`src/rtl/cic_upsampler.sv`:
```
// cic_upsampler: CIC rate expander; each accepted low-rate sample becomes R high-rate samples
//   (zero-stuffed, or repeated when HOLD_MODE=1).
// Latency: 1 clock from input accept to first out_valid; bursts chain back-to-back with no gap.
// Backpressure: out_ready=0 freezes phase, sample and d_out; the next input is taken only on the
//   final-phase transfer, so upstream holds in_valid/d_in until in_ready.
// Ports: clk, rst (sync, active-high) | d_in/in_valid/in_ready (low-rate side) |
//   d_out/out_valid/out_ready (high-rate side) | out_first (phase 0 marker), out_phase (0..R-1).
module cic_upsampler #(
  parameter int R          = 4,
  parameter int DATA_WIDTH = 32,
  parameter int HOLD_MODE  = 0
) (
  input  logic                  clk,
  input  logic                  rst,
  input  logic [DATA_WIDTH-1:0] d_in,
  input  logic                  in_valid,
  output logic                  in_ready,
  output logic [DATA_WIDTH-1:0] d_out,
  output logic                  out_valid,
  input  logic                  out_ready,
  output logic                  out_first,
  output logic [7:0]            out_phase
);

  localparam logic [7:0] LAST_PHASE = 8'(R - 1);

  typedef enum logic {IDLE = 1'b0, EMIT = 1'b1} state_t;

  state_t                  state_q, state_d;
  logic [7:0]              p_q, p_d;
  logic [DATA_WIDTH-1:0]   s_q, s_d;
  logic                    last_phase;

  assign last_phase = (p_q == LAST_PHASE);

  // Combinational ready lets the next sample load on the same edge that
  // retires the final phase, so a continuous stream never drops out_valid.
  assign in_ready = !rst && ((state_q == IDLE) ||
                             (state_q == EMIT && out_ready && last_phase));

  // Outputs are decoded from registers only; rst masks them so a reset
  // cycle never presents a stale sample.
  always_comb begin
    out_valid = 1'b0;
    d_out     = '0;
    out_phase = 8'd0;
    if (!rst && state_q == EMIT) begin
      out_valid = 1'b1;
      out_phase = p_q;
      if (p_q == 8'd0 || HOLD_MODE != 0) begin
        d_out = s_q;
      end
    end
  end

  assign out_first = out_valid && (out_phase == 8'd0);

  always_comb begin
    state_d = state_q;
    p_d     = p_q;
    s_d     = s_q;
    case (state_q)
      IDLE: begin
        if (in_valid && in_ready) begin
          s_d     = d_in;
          p_d     = 8'd0;
          state_d = EMIT;
        end
      end
      EMIT: begin
        if (out_ready) begin
          if (!last_phase) begin
            p_d = p_q + 8'd1;
          end else if (in_valid) begin
            s_d = d_in;
            p_d = 8'd0;
          end else begin
            p_d     = 8'd0;
            state_d = IDLE;
          end
        end
      end
      default: begin
        state_d = IDLE;
        p_d     = 8'd0;
      end
    endcase
  end

  always_ff @(posedge clk) begin
    if (rst) begin
      state_q <= IDLE;
      p_q     <= 8'd0;
      s_q     <= '0;
    end else begin
      state_q <= state_d;
      p_q     <= p_d;
      s_q     <= s_d;
    end
  end

endmodule

```
`config.mk`:
```
export PLATFORM = asap7
export DESIGN_NAME = cic_upsampler
export DESIGN_NICKNAME = d
export VERILOG_FILES = /design/src/rtl/cic_upsampler.sv
export SDC_FILE = /design/constraint.sdc
export NUM_CORES = 1
export LEC_CHECK = 0
export BUFFER_PORTS_ARGS = -buffer_cell BUFx2_ASAP7_75t_R
export CORE_ASPECT_RATIO = 0.8
export CORE_MARGIN = 3
export CORE_UTILIZATION = 54
export CORNER = TC
export CTS_BUF_LIST = BUFx8_ASAP7_75t_R
export CTS_CLUSTER_DIAMETER = 8
export DETAILED_ROUTE_END_ITERATION = 8
export PLACE_DENSITY = 0.81
export SLEW_MARGIN = 30
export SYNTH_ARGS = -nofsm -noshare
export SYNTH_HDL_FRONTEND = slang
export SYNTH_SLANG_ARGS = --single-unit
```
`constraint.sdc`:
```
# times in ps, capacitances in fF
create_clock -name clk -period 290 [get_ports clk]
set_clock_uncertainty 20 [all_clocks]
set_input_delay 14.5 -clock clk [delete_from_list [all_inputs] [get_ports clk]]
set_output_delay 14.5 -clock clk [all_outputs]
set_load 1 [all_outputs]
```
`asap7_excerpts/config.mk`:
```
# Excerpt of asap7/config.mk
# A value set with ?= is a default, which the design's own settings replace.
export DONT_USE_CELLS          = *x1p*_ASAP7* *xp*_ASAP7*
export DONT_USE_CELLS          += SDF* ICG*
export IO_PLACER_H             ?= M4
export IO_PLACER_V             ?= M5
export PLACE_DENSITY ?= 0.60
export MIN_ROUTING_LAYER       ?= M2
export MIN_CLK_ROUTING_LAYER   ?= M4
export MAX_ROUTING_LAYER       ?= M7
```
`asap7_excerpts/tech.lef`:
```
# Excerpt of asap7/lef/asap7_tech_1x_201209.lef
LAYER M1
  TYPE ROUTING ;
  DIRECTION VERTICAL ;
  PITCH 0.036 ;
  WIDTH 0.018 ;
END M1
LAYER M2
  TYPE ROUTING ;
  DIRECTION HORIZONTAL ;
  WIDTH 0.018 ;
  PITCH 0.045 0.036 ;
END M2
LAYER M3
  TYPE ROUTING ;
  DIRECTION VERTICAL ;
  PITCH 0.036 ;
  WIDTH 0.018 ;
END M3
LAYER M4
  TYPE ROUTING ;
  DIRECTION HORIZONTAL ;
  PITCH 0.048 ;
  WIDTH 0.024 ;
END M4
LAYER M5
  TYPE ROUTING ;
  DIRECTION VERTICAL ;
  PITCH 0.048 ;
  WIDTH 0.024 ;
END M5
LAYER M6
  TYPE ROUTING ;
  DIRECTION HORIZONTAL ;
  PITCH 0.064 ;
  WIDTH 0.032 ;
END M6
LAYER M7
  TYPE ROUTING ;
  DIRECTION VERTICAL ;
  PITCH 0.064 ;
  WIDTH 0.032 ;
  TYPE ROUTING ;
  DIRECTION VERTICAL ;
END M7
# Excerpt of asap7/lef/asap7sc7p5t_28_R_1x_220121a.lef
SITE asap7sc7p5t
  CLASS CORE ;
  SIZE 0.054 BY 0.270 ;
END asap7sc7p5t
```
`asap7_excerpts/setRC.tcl`:
```
# Excerpt of asap7/setRC.tcl
# kohm/um and fF/um, for estimates until the routed wires are extracted.
set_layer_rc -layer M2 -resistance 4.62311E-02 -capacitance 1.84542E-01
set_layer_rc -layer M3 -resistance 3.63251E-02 -capacitance 1.53955E-01
set_layer_rc -layer M4 -resistance 2.03083E-02 -capacitance 1.89434E-01
set_layer_rc -layer M5 -resistance 1.93005E-02 -capacitance 1.71593E-01
set_layer_rc -layer M6 -resistance 1.18619E-02 -capacitance 1.76146E-01
set_layer_rc -layer M7 -resistance 1.25311E-02 -capacitance 1.47030E-01
set_wire_rc -signal -resistance 3.23151E-02 -capacitance 1.73323E-01
set_wire_rc -clock -resistance 5.13971E-02 -capacitance 1.44549E-01
```
`asap7_excerpts/cells.lib`:
```
/* Excerpt of the cell library that the flow read, with its values unchanged. Cells: for some kinds
   of gate, the type with the most total area after synthesis (run 1). Some cells of the worst setup
   path after synthesis (run 1) are included. Delay tables are given for some arcs of that path, cut
   to the rows and columns near its slews and loads. Where several tables fit an arc's edges, the
   slowest sets its delay; tables that set no delay on this path are left out. All files have the
   units and conditions of the first. Everything else is left out. */
/* asap7/lib/NLDM/asap7sc7p5t_AO_RVT_TT_nldm_211120.lib.gz */
library (asap7sc7p5t_AO_RVT_TT_nldm_211120) {
  delay_model : table_lookup;
  capacitive_load_unit (1,ff);
  leakage_power_unit : "1pW";
  time_unit : "1ps";
  voltage_unit : "1V";
  nom_temperature : 25;
  nom_voltage : 0.7;
  operating_conditions (PVT_0P7V_25C) {
    process : 1;
    temperature : 25;
    voltage : 0.7;
  }
  lu_table_template (delay_template_7x7_x1) {
    variable_1 : input_net_transition;
    variable_2 : total_output_net_capacitance;
  }
  cell (AO21x1_ASAP7_75t_R) {
    area : 0.08748;
    pin (Y) {
      direction : output;
      function : "(A1 * A2) + (B)";
      max_capacitance : 46.08;
      timing () {
        related_pin : "B";
        timing_sense : positive_unate;
        timing_type : combinational;
        when : "(!A1 * A2)";
        cell_rise (delay_template_7x7_x1) {
          index_1 ("10, 20");
          index_2 ("0.72, 1.44");
          values ( \
            "15.5146, 18.6053", \
            "18.483, 21.5831" \
          );
        }
      }
    }
    pin (A1) {
      direction : input;
      capacitance : 0.556025;
      rise_capacitance : 0.556025;
      fall_capacitance : 0.547479;
    }
    pin (A2) {
      direction : input;
      capacitance : 0.57002;
      rise_capacitance : 0.57002;
      fall_capacitance : 0.56961;
    }
    pin (B) {
      direction : input;
      capacitance : 0.570737;
      rise_capacitance : 0.56451;
      fall_capacitance : 0.570737;
    }
  }
  cell (AO31x2_ASAP7_75t_R) {
    area : 0.23328;
    pin (Y) {
      direction : output;
      function : "(A1 * A2 * A3) + (B)";
      max_capacitance : 92.16;
      timing () {
        related_pin : "A1";
        timing_sense : positive_unate;
        timing_type : combinational;
        cell_rise (delay_template_7x7_x1) {
          index_1 ("20, 40");
          index_2 ("1.44, 2.88, 5.76, 11.52");
          values ( \
            "24.92, 28.5798, 34.9319, 46.732", \
            "29.8125, 33.5195, 39.983, 51.8386" \
          );
        }
      }
    }
    pin (A1) {
      direction : input;
      capacitance : 1.10756;
      rise_capacitance : 1.09548;
      fall_capacitance : 1.10756;
    }
    pin (A2) {
      direction : input;
      capacitance : 1.03094;
      rise_capacitance : 1.03094;
      fall_capacitance : 1.02899;
    }
    pin (A3) {
      direction : input;
      capacitance : 1.02065;
      rise_capacitance : 1.02065;
      fall_capacitance : 1.01781;
    }
    pin (B) {
      direction : input;
      capacitance : 0.911775;
      rise_capacitance : 0.911775;
      fall_capacitance : 0.910546;
    }
  }
}
/* asap7/lib/NLDM/asap7sc7p5t_INVBUF_RVT_TT_nldm_220122.lib.gz */
library (asap7sc7p5t_INVBUF_RVT_TT_nldm_211120) {
  lu_table_template (delay_template_7x7_x1) {
    variable_1 : input_net_transition;
    variable_2 : total_output_net_capacitance;
  }
  cell (BUFx2_ASAP7_75t_R) {
    area : 0.0729;
    pin (Y) {
      direction : output;
      function : "A";
      max_capacitance : 92.16;
      timing () {
        related_pin : "A";
        timing_sense : positive_unate;
        timing_type : combinational;
        cell_rise (delay_template_7x7_x1) {
          index_1 ("10, 20, 40");
          index_2 ("2.88, 5.76");
          values ( \
            "22.2233, 28.3809", \
            "25.515, 31.5351", \
            "31.04, 37.1229" \
          );
        }
      }
    }
    pin (A) {
      direction : input;
      capacitance : 0.534279;
      rise_capacitance : 0.534279;
      fall_capacitance : 0.53423;
    }
  }
}
/* asap7/lib/NLDM/asap7sc7p5t_SEQ_RVT_TT_nldm_220123.lib */
library (asap7sc7p5t_SEQ_RVT_TT_nldm_220123) {
  lu_table_template (delay_template_7x7) {
    variable_1 : input_net_transition;
    variable_2 : total_output_net_capacitance;
  }
  cell (DFFHQNx1_ASAP7_75t_R) {
    area : 0.2916;
    leakage_power () {
      value : 229.737;
    }
    pin (QN) {
      direction : output;
      function : "IQN";
      max_capacitance : 46.08;
      timing () {
        related_pin : "CLK";
        timing_sense : non_unate;
        timing_type : rising_edge;
        cell_rise (delay_template_7x7) {
          index_1 ("5, 10");
          index_2 ("2.88, 5.76, 11.52");
          values ( \
            "59.6949, 73.0025, 96.6372", \
            "61.4278, 74.7336, 98.3684" \
          );
        }
      }
    }
    pin (CLK) {
      direction : input;
      capacitance : 0.474736;
      rise_capacitance : 0.474467;
      fall_capacitance : 0.474736;
    }
    pin (D) {
      direction : input;
      capacitance : 0.558822;
      rise_capacitance : 0.558822;
      fall_capacitance : 0.555706;
    }
    ff (IQN,IQNN) {
      clocked_on : "CLK";
      next_state : "!D";
    }
  }
}
/* asap7/lib/NLDM/asap7sc7p5t_SIMPLE_RVT_TT_nldm_211120.lib.gz */
library (asap7sc7p5t_SIMPLE_RVT_TT_nldm_211120) {
  lu_table_template (delay_template_7x7_x1) {
    variable_1 : input_net_transition;
    variable_2 : total_output_net_capacitance;
  }
  cell (AND4x1_ASAP7_75t_R) {
    area : 0.10206;
    leakage_power () {
      value : 92.1278;
    }
    pin (Y) {
      direction : output;
      function : "(A * B * C * D)";
      max_capacitance : 46.08;
      timing () {
        related_pin : "B";
        timing_sense : positive_unate;
        timing_type : combinational;
        cell_rise (delay_template_7x7_x1) {
          index_1 ("40, 80");
          index_2 ("1.44, 2.88, 5.76");
          values ( \
            "39.8292, 46.6872, 59.0501", \
            "46.3338, 53.5603, 66.1227" \
          );
        }
      }
      timing () {
        related_pin : "D";
        timing_sense : positive_unate;
        timing_type : combinational;
        cell_rise (delay_template_7x7_x1) {
          index_1 ("20, 40");
          index_2 ("0.72, 1.44");
          values ( \
            "32.0554, 36.2086", \
            "34.6562, 38.8643" \
          );
        }
      }
    }
    pin (A) {
      direction : input;
      capacitance : 0.59462;
      rise_capacitance : 0.593463;
      fall_capacitance : 0.59462;
    }
    pin (B) {
      direction : input;
      capacitance : 0.552521;
      rise_capacitance : 0.552521;
      fall_capacitance : 0.541169;
    }
    pin (C) {
      direction : input;
      capacitance : 0.549304;
      rise_capacitance : 0.549304;
      fall_capacitance : 0.53609;
    }
    pin (D) {
      direction : input;
      capacitance : 0.567779;
      rise_capacitance : 0.567779;
      fall_capacitance : 0.554802;
    }
  }
  cell (NOR2x2_ASAP7_75t_R) {
    area : 0.1458;
    leakage_power () {
      value : 164.126;
    }
    pin (Y) {
      direction : output;
      function : "(!A * !B)";
      max_capacitance : 92.16;
    }
    pin (A) {
      direction : input;
      capacitance : 1.93079;
      rise_capacitance : 1.86264;
      fall_capacitance : 1.93079;
    }
    pin (B) {
      direction : input;
      capacitance : 2.05083;
      rise_capacitance : 2.05083;
      fall_capacitance : 2.04352;
    }
  }
}
```
## Use of the excerpt's cells after synthesis (run 1)

Instances and area:

| cell | number | area (um^2) |
|---|---|---|
| DFFHQNx1 | 41 | 11.956 |
| NOR2x2 | 29 | 4.228 |
| AND4x1 | 34 | 3.470 |
| AO21x1 | 35 | 3.062 |
| BUFx2 | 14 | 1.021 |
| AO31x2 | 2 | 0.467 |
| other types (23) | 103 | 10.264 |
| total | 258 | 34.467 |

## Worst setup path after synthesis (run 1), arc by arc

No wires, ideal clock.

- Path kind: register to register
- Launch clock arrival: 0.0 ps

Arcs:

| cell | arc | transitions | slew at the input (ps) | fanout | load (fF) | arc delay (ps) |
|---|---|---|---|---|---|---|
| DFFHQNx1 | CLK -> QN | rise -> rise | 0.0 | 6 | 4.44 | 65.2 |
| AND4x1 | B -> Y | rise -> rise | 49.9 | 3 | 2.13 | 44.8 |
| AO31x2 | A1 -> Y | rise -> rise | 27.4 | 6 | 4.78 | 34.6 |
| BUFx2 | A -> Y | rise -> rise | 27.1 | 10 | 5.68 | 33.4 |
| AND4x1 | D -> Y | rise -> rise | 28.8 | 1 | 0.56 | 32.3 |
| AO21x1 | B -> Y | rise -> rise | 13.8 | 1 | 0.56 | 16.0 |

- Arrival: 226.2 ps
- Required time: 250.0 ps
- Path slack: 23.8 ps

==> summary.md, run 1 <==
| Metric | Value |
|---|---|
| Yosys warns | `1` |
| P_sw | `~110 uW` |
| Antenna diodes | `0` |
| Comb pwr share | `0.212` |
| P_leak | `49.7 nW` |
| Hpwl dp | `between 600 and 700 um` |
| Clock buffer depth | `2` |
| CTS root buf | `BUFx8` |
| Hold Crit Depth | `3` |
| Drt initial violations | `37` |
| Final nets | `448` |
| Vias in the first global route | `2,860` |
| Syn Std Cell Area | `34.5 sq um` |
| HP Class | `input pin to flop` |
| CP arrival | `approximately 270 ps` |
| Worst Hold End | `p_q[1]$_SDFFE_PP0P_` |
| Final Hold Violating Endpoints | `0` |
| R2r setup slk | `-2 ps` |
| Measured slew at the worst slew-check pin | `between 100 and 150 ps` |
| Final Instance Area | `between 40 and 50 sq um` |
| Sw Ratio | `0.264` |
| Commonest cells after routing, fill and taps aside | `BUFx2 (112), BUFx3 (48), NOR2x1 (43)` |
| CTS tree | `done` |
| R2R Path Start | `state_q$_SDFF_PP0_` |
| Largest net degree at the start of global routing | `35` |
| Gr ovfl total | `0` |
| Failing checks | `setup timing` |
| Startpoint Class | `flop` |
| Synth Net Count | `294` |
| WL/cell | `between 2 and 2.5 um` |
| Final setup viols | `36` |
| Internal power | `307 uW` |
| Post-Synthesis Cells | `258` |
| CORE AREA | `between 50 and 60 sq um` |
| Max-cap viol count | `0` |
| I/O pin cnt | `79` |
| Initial core utilization | `0.577` |
| Global-route wire length before repair | `1470 um` |
| Vert. Die Dim | `around 13 um` |
| CP Capture Type | `primary output` |
| Final Cycle Share | `1.04` |
| Hold WS | `7.07 ps` |
| Mean post-synth cell area | `0.134 sq um` |
| Yosys reg bits | `41` |
| Final WS setup | `-11.3 ps` |
| Final non-filler cell total | `463` |
| Placed cell count | `379` |
| DRT Pass-1 Iters | `4` |
| Total Wirelength | `952 um` |
| CTS H-tree lvls | `2` |
| TritonCTS Buffers | `5` |
| Worst-skew pair later-pin latency | `about 48 ps` |
| CP required | `256 ps` |
| Final Wtd Congestion | `0.526` |
| Critical path class | `flop to primary output` |
| Most used DFF post-synth | `DFFHQNx1` |
| Share of layout cells above drive strength 1 | `0.564` |
| Clk pin slew, worst setup/hold paths | `between 15 and 20 ps` |
| HP Start | `rst` |
| Netlist cell types | `29` |
| Min Clock Period, post-route | `301 ps` |
| Commonest non-fill, non-tap cell in the layout | `BUFx2` |
| Power Density | `8480 nW/um^2` |
| Vias/cell | `between 6 and 7` |
| All-Layer GR Usage | `0.0573` |
| Status | `finished, violations left` |
| PortBufs | `a little under 80` |
| Routed Antenna Nets | `0` |
| Slew headroom | `0.647` |
| FF-to-FF path depth | `6` |
| Layout area overhead | `42.4%` |
| Maximum clock rate | `around 3.3 GHz` |
| Placed Area | `40.7 sq um` |
| Clk pwr share | `0.337` |
| Pre-CTS WS | `roughly 12 ps` |
| DIE AREA | `196 sq um` |
| Setup TNS Final | `-247 ps` |
| RR Endpoint | `s_q[30]$_SDFFE_PP0P_` |
| RSZ-0062 raised after global routing | `yes` |
| Maximum fanout along the worst path | `7` |
| DIE WIDTH | `14.9 um` |
| Clk sinks | `41` |
| Seq pwr share | `0.451` |
| DRC violations left | `0` |
| Slew Limit Fails | `0` |
| Peak supply drop | `3.43 mV` |
| Synth async-reset ratio | `0` |
| Sequential area share after synthesis | `0.347` |
| Site Rows | `25` |
| Vias | `2,963` |
## cells in the mapped netlist (7+ instances only)
| library cell | n | share of area |
|---|---|---|
| AND2x2 | 7 | 0.018 |
| INVx1 | 7 | 0.0089 |
| AO21x1 | 35 | 0.089 |
| NOR2x2 | 29 | 0.12 |
| DFFHQNx1 | 41 | 0.35 |
| AND4x1 | 34 | 0.10 |
| BUFx2 | 14 | 0.030 |
| NOR2x1 | 44 | 0.11 |
## worst max-delay path, cell delays in order (launching register included)
cell      delay [ps]
DFFHQNx1          58
OR2x6             30
INVx8              7
AND3x4            27
NAND2x2           26
BUFx6f            35
NOR2x2            12
BUFx3             21
## routing by layer
metal  wire, um  vias up  global-route usage  part of all wire
M2          332     1521               0.112              0.35
M6            0        0                   0                 0
M3          422      202               0.105              0.44
M1            -     1190                   -                 -
M7            0        -                   0                 0
M4          138       50              0.0411              0.14
M5           59        0              0.0224             0.062
## what timing repair did
action,CTS,global route
gates resized for setup,42,7
setup endpoints to repair,33,33
setup buffers,3,4
cloned,2,0
endpoints found under the hold margin,35,0
pin swaps,2,9
hold buffers,67,0
## state kept, by name, summed over array words and instances (netlist names)
name	count
p_q	8
s_q	32
state_q	1
## cells by family after synthesis
kind of cell / Yosys count / synth area share
and+or+nand+nor: 134 / 0.412
AOI/OAI and AO/OA: 50 / 0.147
xor gates and xnor gates: 1 / 0.00465
buffers and inverters: 32 / 0.0897
DFF: 41 / 0.347
## worst max path at each step
stage | startpoint | to | slack (ps) | depth (start not counted)
finish | state_q$_SDFF_PP0_ | d_out[12] | -11 | 7
global route | state_q$_SDFF_PP0_ | d_out[12] | -18 | 7
CTS | state_q$_SDFF_PP0_ | d_out[2] | -11 | 7
detailed placement | state_q$_SDFF_PP0_ | d_out[1] | 12 | 7
global placement | state_q$_SDFF_PP0_ | d_out[0] | 15 | 7
floorplan | p_q[3]$_SDFFE_PP0P_ | s_q[2]$_SDFFE_PP0P_ | 24 | 5
## final cells by class
cell class              instances  area [sq um]
multi-input cells             185          19.6
repair buffers                170          14.2
flip-flops and latches         41          12.0
fillers                       272          10.7
well taps                      50          1.46
clock buffers                   7          1.22
inverters                       9         0.525
clock inverters                 1        0.0583
## metrics by stage
stage / utilization / total power, mW
floorplan: - / 0.246
global placement: 0.681 / 0.258
detailed placement: 0.681 / 0.258
CTS: 0.810 / 0.413
global route: 0.821 / 0.426
finish: 0.821 / 0.416
## power by group through the flow
stage / Combinational [mW] / Sequential, mW / Clock [mW]
2_1_floorplan: 0.0535 / 0.193 / 0
3_3_place_gp: 0.0641 / 0.194 / 0
3_5_place_dp: 0.0646 / 0.194 / 0
4_1_cts: 0.0853 / 0.188 / 0.140
5_1_grt: 0.0920 / 0.188 / 0.146
6_report: 0.0883 / 0.188 / 0.140
(Power assumes the default switching activity.)
==> inputs of run 2 (changes only) <==
REMOVE_ABC_BUFFERS = 1   (was default)
==> run 2 against run 1 <==
  * The flow still finishes with violations (setup timing)
  * Largest cell class unchanged
  * Largest power group unchanged
  * Clock power is 10% lower
  * Utilization is 0.63 points lower
  * Sequential power hardly changed
  * Critical path depth stayed put
==> summary.md, run 2 (synthesized netlist as in run 1, its figures left out) <==
| Metric | Value |
|---|---|
| Placed Area | `40.9 sq um (+0.29%)` |
| Vias in the first global route | `2,908 (+1.7%)` |
| Final Hold Violating Endpoints | `0 (unchanged)` |
| Final setup viols | `33 (-8.3%)` |
| DIE AREA | `196 sq um (unchanged)` |
| FF-to-FF path depth | `5 (-1)` |
| CTS H-tree lvls | `2 (unchanged)` |
| CP required | `256 ps (about the same)` |
| R2r setup slk | `5 ps (+7 ps)` |
| All-Layer GR Usage | `0.0606 (+0.00330)` |
| Maximum clock rate | `3.35 GHz (+1.0%)` |
| Biggest regs | `s_q: 32 flops, p_q: 8 flops, state_q: 1 flops` |
| Multi-input gate area | `19.7 sq um (+0.30%)` |
| Share of layout cells above drive strength 1 | `0.567 (+0.00242)` |
| CP arrival | `264 ps (-3 ps)` |
| Clk sinks | `41 (unchanged)` |
| Vert. Die Dim | `13.1 um (unchanged)` |
| Clk pin slew, worst setup/hold paths | `15 ps (about the same)` |
| Final Instance Area | `48.7 sq um (-0.77%)` |
| DRT Pass-1 Iters | `4 (unchanged)` |
| TritonCTS Buffers | `5 (unchanged)` |
| M3 wire len | `460 um (+9.0%)` |
| Global-route wire length before repair | `1530 um (+4.3%)` |
| DIE WIDTH | `14.9 um (unchanged)` |
| Fillers | `238 (-13%)` |
| Routed Antenna Nets | `0 (unchanged)` |
| M2 WL | `341 um (+2.7%)` |
| Antenna diodes | `0 (unchanged)` |
| Maximum fanout along the worst path | `6 (-1)` |
| CORE AREA | `59.8 sq um (unchanged)` |
| DRC violations left | `0 (unchanged)` |
| HP Class | `input pin to flop` |
| Slew headroom | `0.582 (-0.0651)` |
| Storage element area | `12.0 sq um (unchanged)` |
| CTS root buf | `BUFx8` |
| Pre-CTS WS | `18.2 ps (+6.56 ps)` |
| M4 routed WL | `132 um (-4.3%)` |
| RR Endpoint | `s_q[9]$_SDFFE_PP0P_` |
| Commonest non-fill, non-tap cell in the layout | `BUFx2` |
| Worst Hold End | `p_q[0]$_SDFFE_PP0P_` |
| Slew Limit Fails | `0 (unchanged)` |
| I/O pin cnt | `79 (unchanged)` |
| Peak supply drop | `2.99 mV (-13%)` |
| Failing checks | `setup timing` |
| PortBufs | `78 (unchanged)` |
| Final Cycle Share | `1.03 (-0.0107)` |
| Top reg by flops | `s_q` |
| P_leak | `48.7 nW (-2.1%)` |
| Final Wtd Congestion | `0.530 (+0.88%)` |
| Layout area overhead | `41.3%` |
| HP Start | `out_ready` |
| Initial core utilization | `0.577 (unchanged)` |
| Hpwl dp | `677 um (+2.5%)` |
| Site Rows | `25 (unchanged)` |
| Worst-skew pair later-pin latency | `47 ps (about the same)` |
| Final WS setup | `-8.23 ps (+3.11 ps)` |
| Final nets | `449 (+0.22%)` |
| Hold Crit Depth | `4 (+1)` |
| Largest net degree at the start of global routing | `35 (unchanged)` |
| WL/cell | `2.22 um (+8.1%)` |
| Power Density | `8260 nW/um^2 (-2.7%)` |
| Vias | `3,111 (+5.0%)` |
| Min Clock Period, post-route | `298 ps (-3.11 ps)` |
| Max-cap viol count | `0 (unchanged)` |
| Measured slew at the worst slew-check pin | `134 ps (+20.8 ps)` |
| Total Wirelength | `1030 um (+8.1%)` |
| Clock buffer depth | `2 (unchanged)` |
| Commonest cells after routing, fill and taps aside | `BUFx2 (117), BUFx3 (45), NOR2x1 (41), DFFHQNx1 (41), AO21x1 (35)` |
| R2R Path Start | `p_q[4]$_SDFFE_PP0P_` |
| Max reg flops | `32 (unchanged)` |
| Status | `finished, violations left` |
| CP Capture Type | `primary output` |
| Drt initial violations | `63 (+70%)` |
| Vias/cell | `6.72 (+5.0%)` |
| Critical path class | `flop to primary output` |
| Startpoint Class | `flop` |
| Gr ovfl total | `0 (unchanged)` |
| RSZ-0062 raised after global routing | `yes` |
| Final Core Density | `0.815 (-0.00634)` |
| CTS tree | `done` |
## run 2: changes by cell type in the layout (fill, tap and decap cells not counted), moves of 2 or more
cell,change
BUFx2,+5
BUFx3,-3
NOR2x2,+2
NOR2x1,-2
## run 2: worst max-delay path, cell delays in order, from the launching register on
cell and delay, ps:
DFFHQNx1 58, OR2x6 30, INVx8 7, AND3x4 27
NAND2x2 25, BUFx6f 33, NOR2x2 13, BUFx3 21
## run 2: power breakdown
group	total (mW)	leakage, nW	switching [mW]	internal, mW
Combinational	0.0878	38.1	0.0442	0.0435
Sequential	0.189	9.09	0.00948	0.179
Clock	0.126	1.46	0.0549	0.0709
## run 2: layer usage
metal,global-route usage,vias to the layer above,part of all wire
M5,0.0371,2,0.092
M4,0.0289,69,0.13
M2,0.118,1587,0.33
M3,0.112,262,0.45
M6,0,0,0
M1,-,1191,-
M7,0,-,0
## run 2: worst max path at each step
stage,start,end,depth (start not counted)
finish,state_q$_SDFF_PP0_,d_out[1],7
global route,state_q$_SDFF_PP0_,d_out[13],7
CTS,state_q$_SDFF_PP0_,d_out[13],7
detailed placement,state_q$_SDFF_PP0_,d_out[13],7
global placement,p_q[7]$_SDFFE_PP0P_,s_q[16]$_SDFFE_PP0P_,5
floorplan,state_q$_SDFF_PP0_,d_out[0],5
## run 2: final cells by class
cell class | count | share of cell area
inverter | 9 | 0.0108
tap | 50 | 0.0299
clock buffer | 6 | 0.0216
sequential | 41 | 0.245
multi-input combinational | 185 | 0.404
timing repair buffer | 171 | 0.287
clock inverter | 1 | 0.000898
## run 2: per-stage QoR
step / power, mW / hold WS, ps / TNS (ps) / instances
2_1_floorplan: 0.232 / -10.8 / -3026 / 235
3_3_place_gp: 0.258 / 20.6 / 0 / 381
3_5_place_dp: 0.259 / 20.8 / 0 / 381
4_1_cts: 0.399 / 2.87 / -224 / 460
5_1_grt: 0.410 / 5.37 / -398 / 463
6_report: 0.402 / 3.62 / -179 / 463
## run 2: repair_timing
action	CTS	global route
resized for setup	36	7
setup buffers	3	3
setup endpoints to repair	33	33
hold buffers	69	0
pin swaps	2	2
endpoints found under the hold margin	35	0
gates cloned	0	0
==> inputs of run 3 (changes only) <==
MAX_ROUTING_LAYER = M5   (was default)
==> run 3 against run 2 <==
  * The run still ends with setup timing unresolved
  * Final cell count is 0.43% higher
  * Die area unchanged
  * Clock power shrank 6%
  * Sequential power about the same
  * Largest cell class unchanged
  * Hold slack lost 0.98 ps
  * Critical path depth stayed put
  * Utilization about the same
  * Total power fell by 1.8%
  * Final area barely moved
  * Critical endpoint is now d_out[15]
==> summary.md, run 3 (synthesized netlist as in run 1, its figures left out) <==
| Metric | Value |
|---|---|
| CTS tree | `done` |
| Crit path max-delay family | `simple AND/OR/NAND/NOR gates` |
| Sw Ratio | `0.282 (+0.0116)` |
| Largest net degree at the start of global routing | `35 (unchanged)` |
| Slowest cell on the critical path | `DFFHQNx1` |
| Clk sinks | `41 (unchanged)` |
| DRC violations left | `0 (unchanged)` |
| Startpoint Class | `flop` |
| Antenna diodes | `0 (unchanged)` |
| Vert. Die Dim | `13.1 um (unchanged)` |
| Maximum clock rate | `3.33 GHz (-0.83%)` |
| DIE WIDTH | `14.9 um (unchanged)` |
| TritonCTS Buffers | `5 (unchanged)` |
| Final setup viols | `33 (unchanged)` |
| Commonest cells after routing, fill and taps aside | `BUFx2 (116), BUFx3 (49), NOR2x1 (43)` |
| Setup TNS Final | `-278 ps (-98.6 ps)` |
| Top reg by flops | `s_q` |
| Vias/cell | `6.64 (-1.2%)` |
| Crit-path cells | `OR2x6, INVx8, AND3x4, NAND2x2, BUFx4f, NOR2x2, BUFx2` |
| CORE AREA | `59.8 sq um (unchanged)` |
| CP Capture Type | `primary output` |
| Vias | `3,087 (-0.77%)` |
| Site Rows | `25 (unchanged)` |
| Final Hold Violating Endpoints | `0 (unchanged)` |
| Layout area overhead | `41.3% (about the same)` |
| P_leak | `48.8 nW (+0.34%)` |
| Hpwl dp | `681 um (+0.58%)` |
| Worst-skew pair later-pin latency | `47 ps (about the same)` |
| Seq pwr share | `0.476 (+0.007)` |
| Total Wirelength | `1060 um (+2.6%)` |
| Biggest regs | `s_q: 32 flops, p_q: 8 flops, state_q: 1 flops` |
| DIE AREA | `196 sq um (unchanged)` |
| Global-route wire length before repair | `1570 um (+2.6%)` |
| Slew Limit Fails | `0 (unchanged)` |
| CTS root buf | `BUFx8` |
| Final Cycle Share | `1.04 (+0.00864)` |
| P_sw | `111 uW (+2.4%)` |
| HP Class | `input pin to flop` |
| Max-cap viol count | `0 (unchanged)` |
| Failing checks | `setup timing` |
| Maximum fanout along the worst path | `5 (-1)` |
| Final nets | `451 (+0.45%)` |
| Gr ovfl total | `0 (unchanged)` |
| RSZ-0062 raised after global routing | `yes` |
| CTS H-tree lvls | `2 (unchanged)` |
| PortBufs | `78 (unchanged)` |
| CP required | `256 ps (about the same)` |
| Clk pwr share | `0.301 (-0.012)` |
| Buffers and inverters on the worst path | `3 (unchanged)` |
| DRT Pass-1 Iters | `2 (-2)` |
| Max reg flops | `32 (unchanged)` |
| Peak supply drop | `3.24 mV (+8.2%)` |
| All-Layer GR Usage | `0.0798 (+0.0192)` |
| Initial core utilization | `0.577 (unchanged)` |
| CP arrival | `266 ps (+3 ps)` |
| Status | `finished, violations left` |
| WL/cell | `2.27 um (+2.2%)` |
| Commonest non-fill, non-tap cell in the layout | `BUFx2` |
| Internal power | `284 uW (-3.4%)` |
| I/O pin cnt | `79 (unchanged)` |
| Placed cell count | `380 (-0.26%)` |
| Final Instance Area | `48.7 sq um (about the same)` |
| Placed Area | `40.8 sq um (-0.21%)` |
| Clk pin slew, worst setup/hold paths | `16 ps (about the same)` |
| Final non-filler cell total | `465 (+0.43%)` |
| Comb pwr share | `0.223 (+0.005)` |
| Critical path class | `flop to primary output` |
| Clock buffer depth | `2 (unchanged)` |
| Final Wtd Congestion | `0.542 (+2.2%)` |
| Fillers | `252 (+5.9%)` |
| Power Density | `8110 nW/um^2 (-1.8%)` |
| Slew headroom | `0.576 (-0.00585)` |
| Measured slew at the worst slew-check pin | `136 ps (+1.87 ps)` |
| Routed Antenna Nets | `0 (unchanged)` |
| Largest stage delay on the critical path | `58 ps (about the same)` |
| Min Clock Period, post-route | `301 ps (+2.50 ps)` |
| Vias in the first global route | `2,954 (+1.6%)` |
| Final WS setup | `-10.7 ps (-2.50 ps)` |
| Drt initial violations | `63 (unchanged)` |
| Share of layout cells above drive strength 1 | `0.566 (about the same)` |
[run 3: changes by cell type in the layout (fill, tap and decap cells not counted), sizes merged]
cell	previous run	this run
BUF	177	178
INV	10	11
[run 3: area by class of cell]
cell class                 count  area [sq um]  area share
tap                           50          1.46      0.0299
timing repair buffer         173          14.1       0.290
inverter                       9         0.525      0.0108
clock buffer                   5         0.875      0.0180
sequential                    41          12.0       0.246
multi-input combinational    185          19.6       0.403
clock inverter                 2         0.131     0.00269
[run 3: through the flow]
stage,util,worst slack [ps],hold WS [ps],power [mW]
5_1_grt,0.815,-17.4,3.51,0.402
2_1_floorplan,-,-71.3,-10.8,0.232
3_5_place_dp,0.682,25.9,21.4,0.258
3_3_place_gp,0.682,28.3,19.5,0.258
6_report,0.815,-10.7,2.64,0.395
4_1_cts,0.807,-6.63,1.90,0.391
[run 3: what timing repair did]
action | 4_1_cts | 5_1_grt
hold buffers | 69 | 0
endpoints found under the setup margin | 33 | 34
resized for setup | 39 | 3
hold endpoints to repair | 35 | 0
pin swaps | 3 | 4
setup buffers | 5 | 4
[run 3: worst min-delay path, cell delays in order]
cell	delay, ps
BUFx2	19
XOR2x2	23
OA21x2	19
NOR2x1	8
[run 3: final timing paths]
path / slack, ps / endpoint / depth (start not counted) / start
hold reg to reg: 56 / p_q[4]$_SDFFE_PP0P_ / 2 / p_q[4]$_SDFFE_PP0P_
hold / removal: 3 / p_q[0]$_SDFFE_PP0P_ / 4 / out_ready
setup reg to reg: 7 / s_q[22]$_SDFFE_PP0P_ / 6 / p_q[3]$_SDFFE_PP0P_
setup / recovery: -11 / d_out[15] / 7 / state_q$_SDFF_PP0_
[run 3: power groups by stage]
stage / Sequential (mW) / Clock, mW / Combinational (mW)
3_5_place_dp: 0.194 / 0 / 0.0648
2_1_floorplan: 0.194 / 0 / 0.0383
4_1_cts: 0.188 / 0.117 / 0.0850
3_3_place_gp: 0.193 / 0 / 0.0643
6_report: 0.188 / 0.119 / 0.0881
5_1_grt: 0.188 / 0.123 / 0.0912
[run 3: per-layer routing]
metal  vias to the layer above  track usage  routed length [um]
M5                           0       0.0283                  73
M7                           -            -                   0
M6                           0            -                   0
M1                        1195            -                   -
M2                        1606        0.118                 352
M3                         224        0.126                 517
M4                          62       0.0257                 112
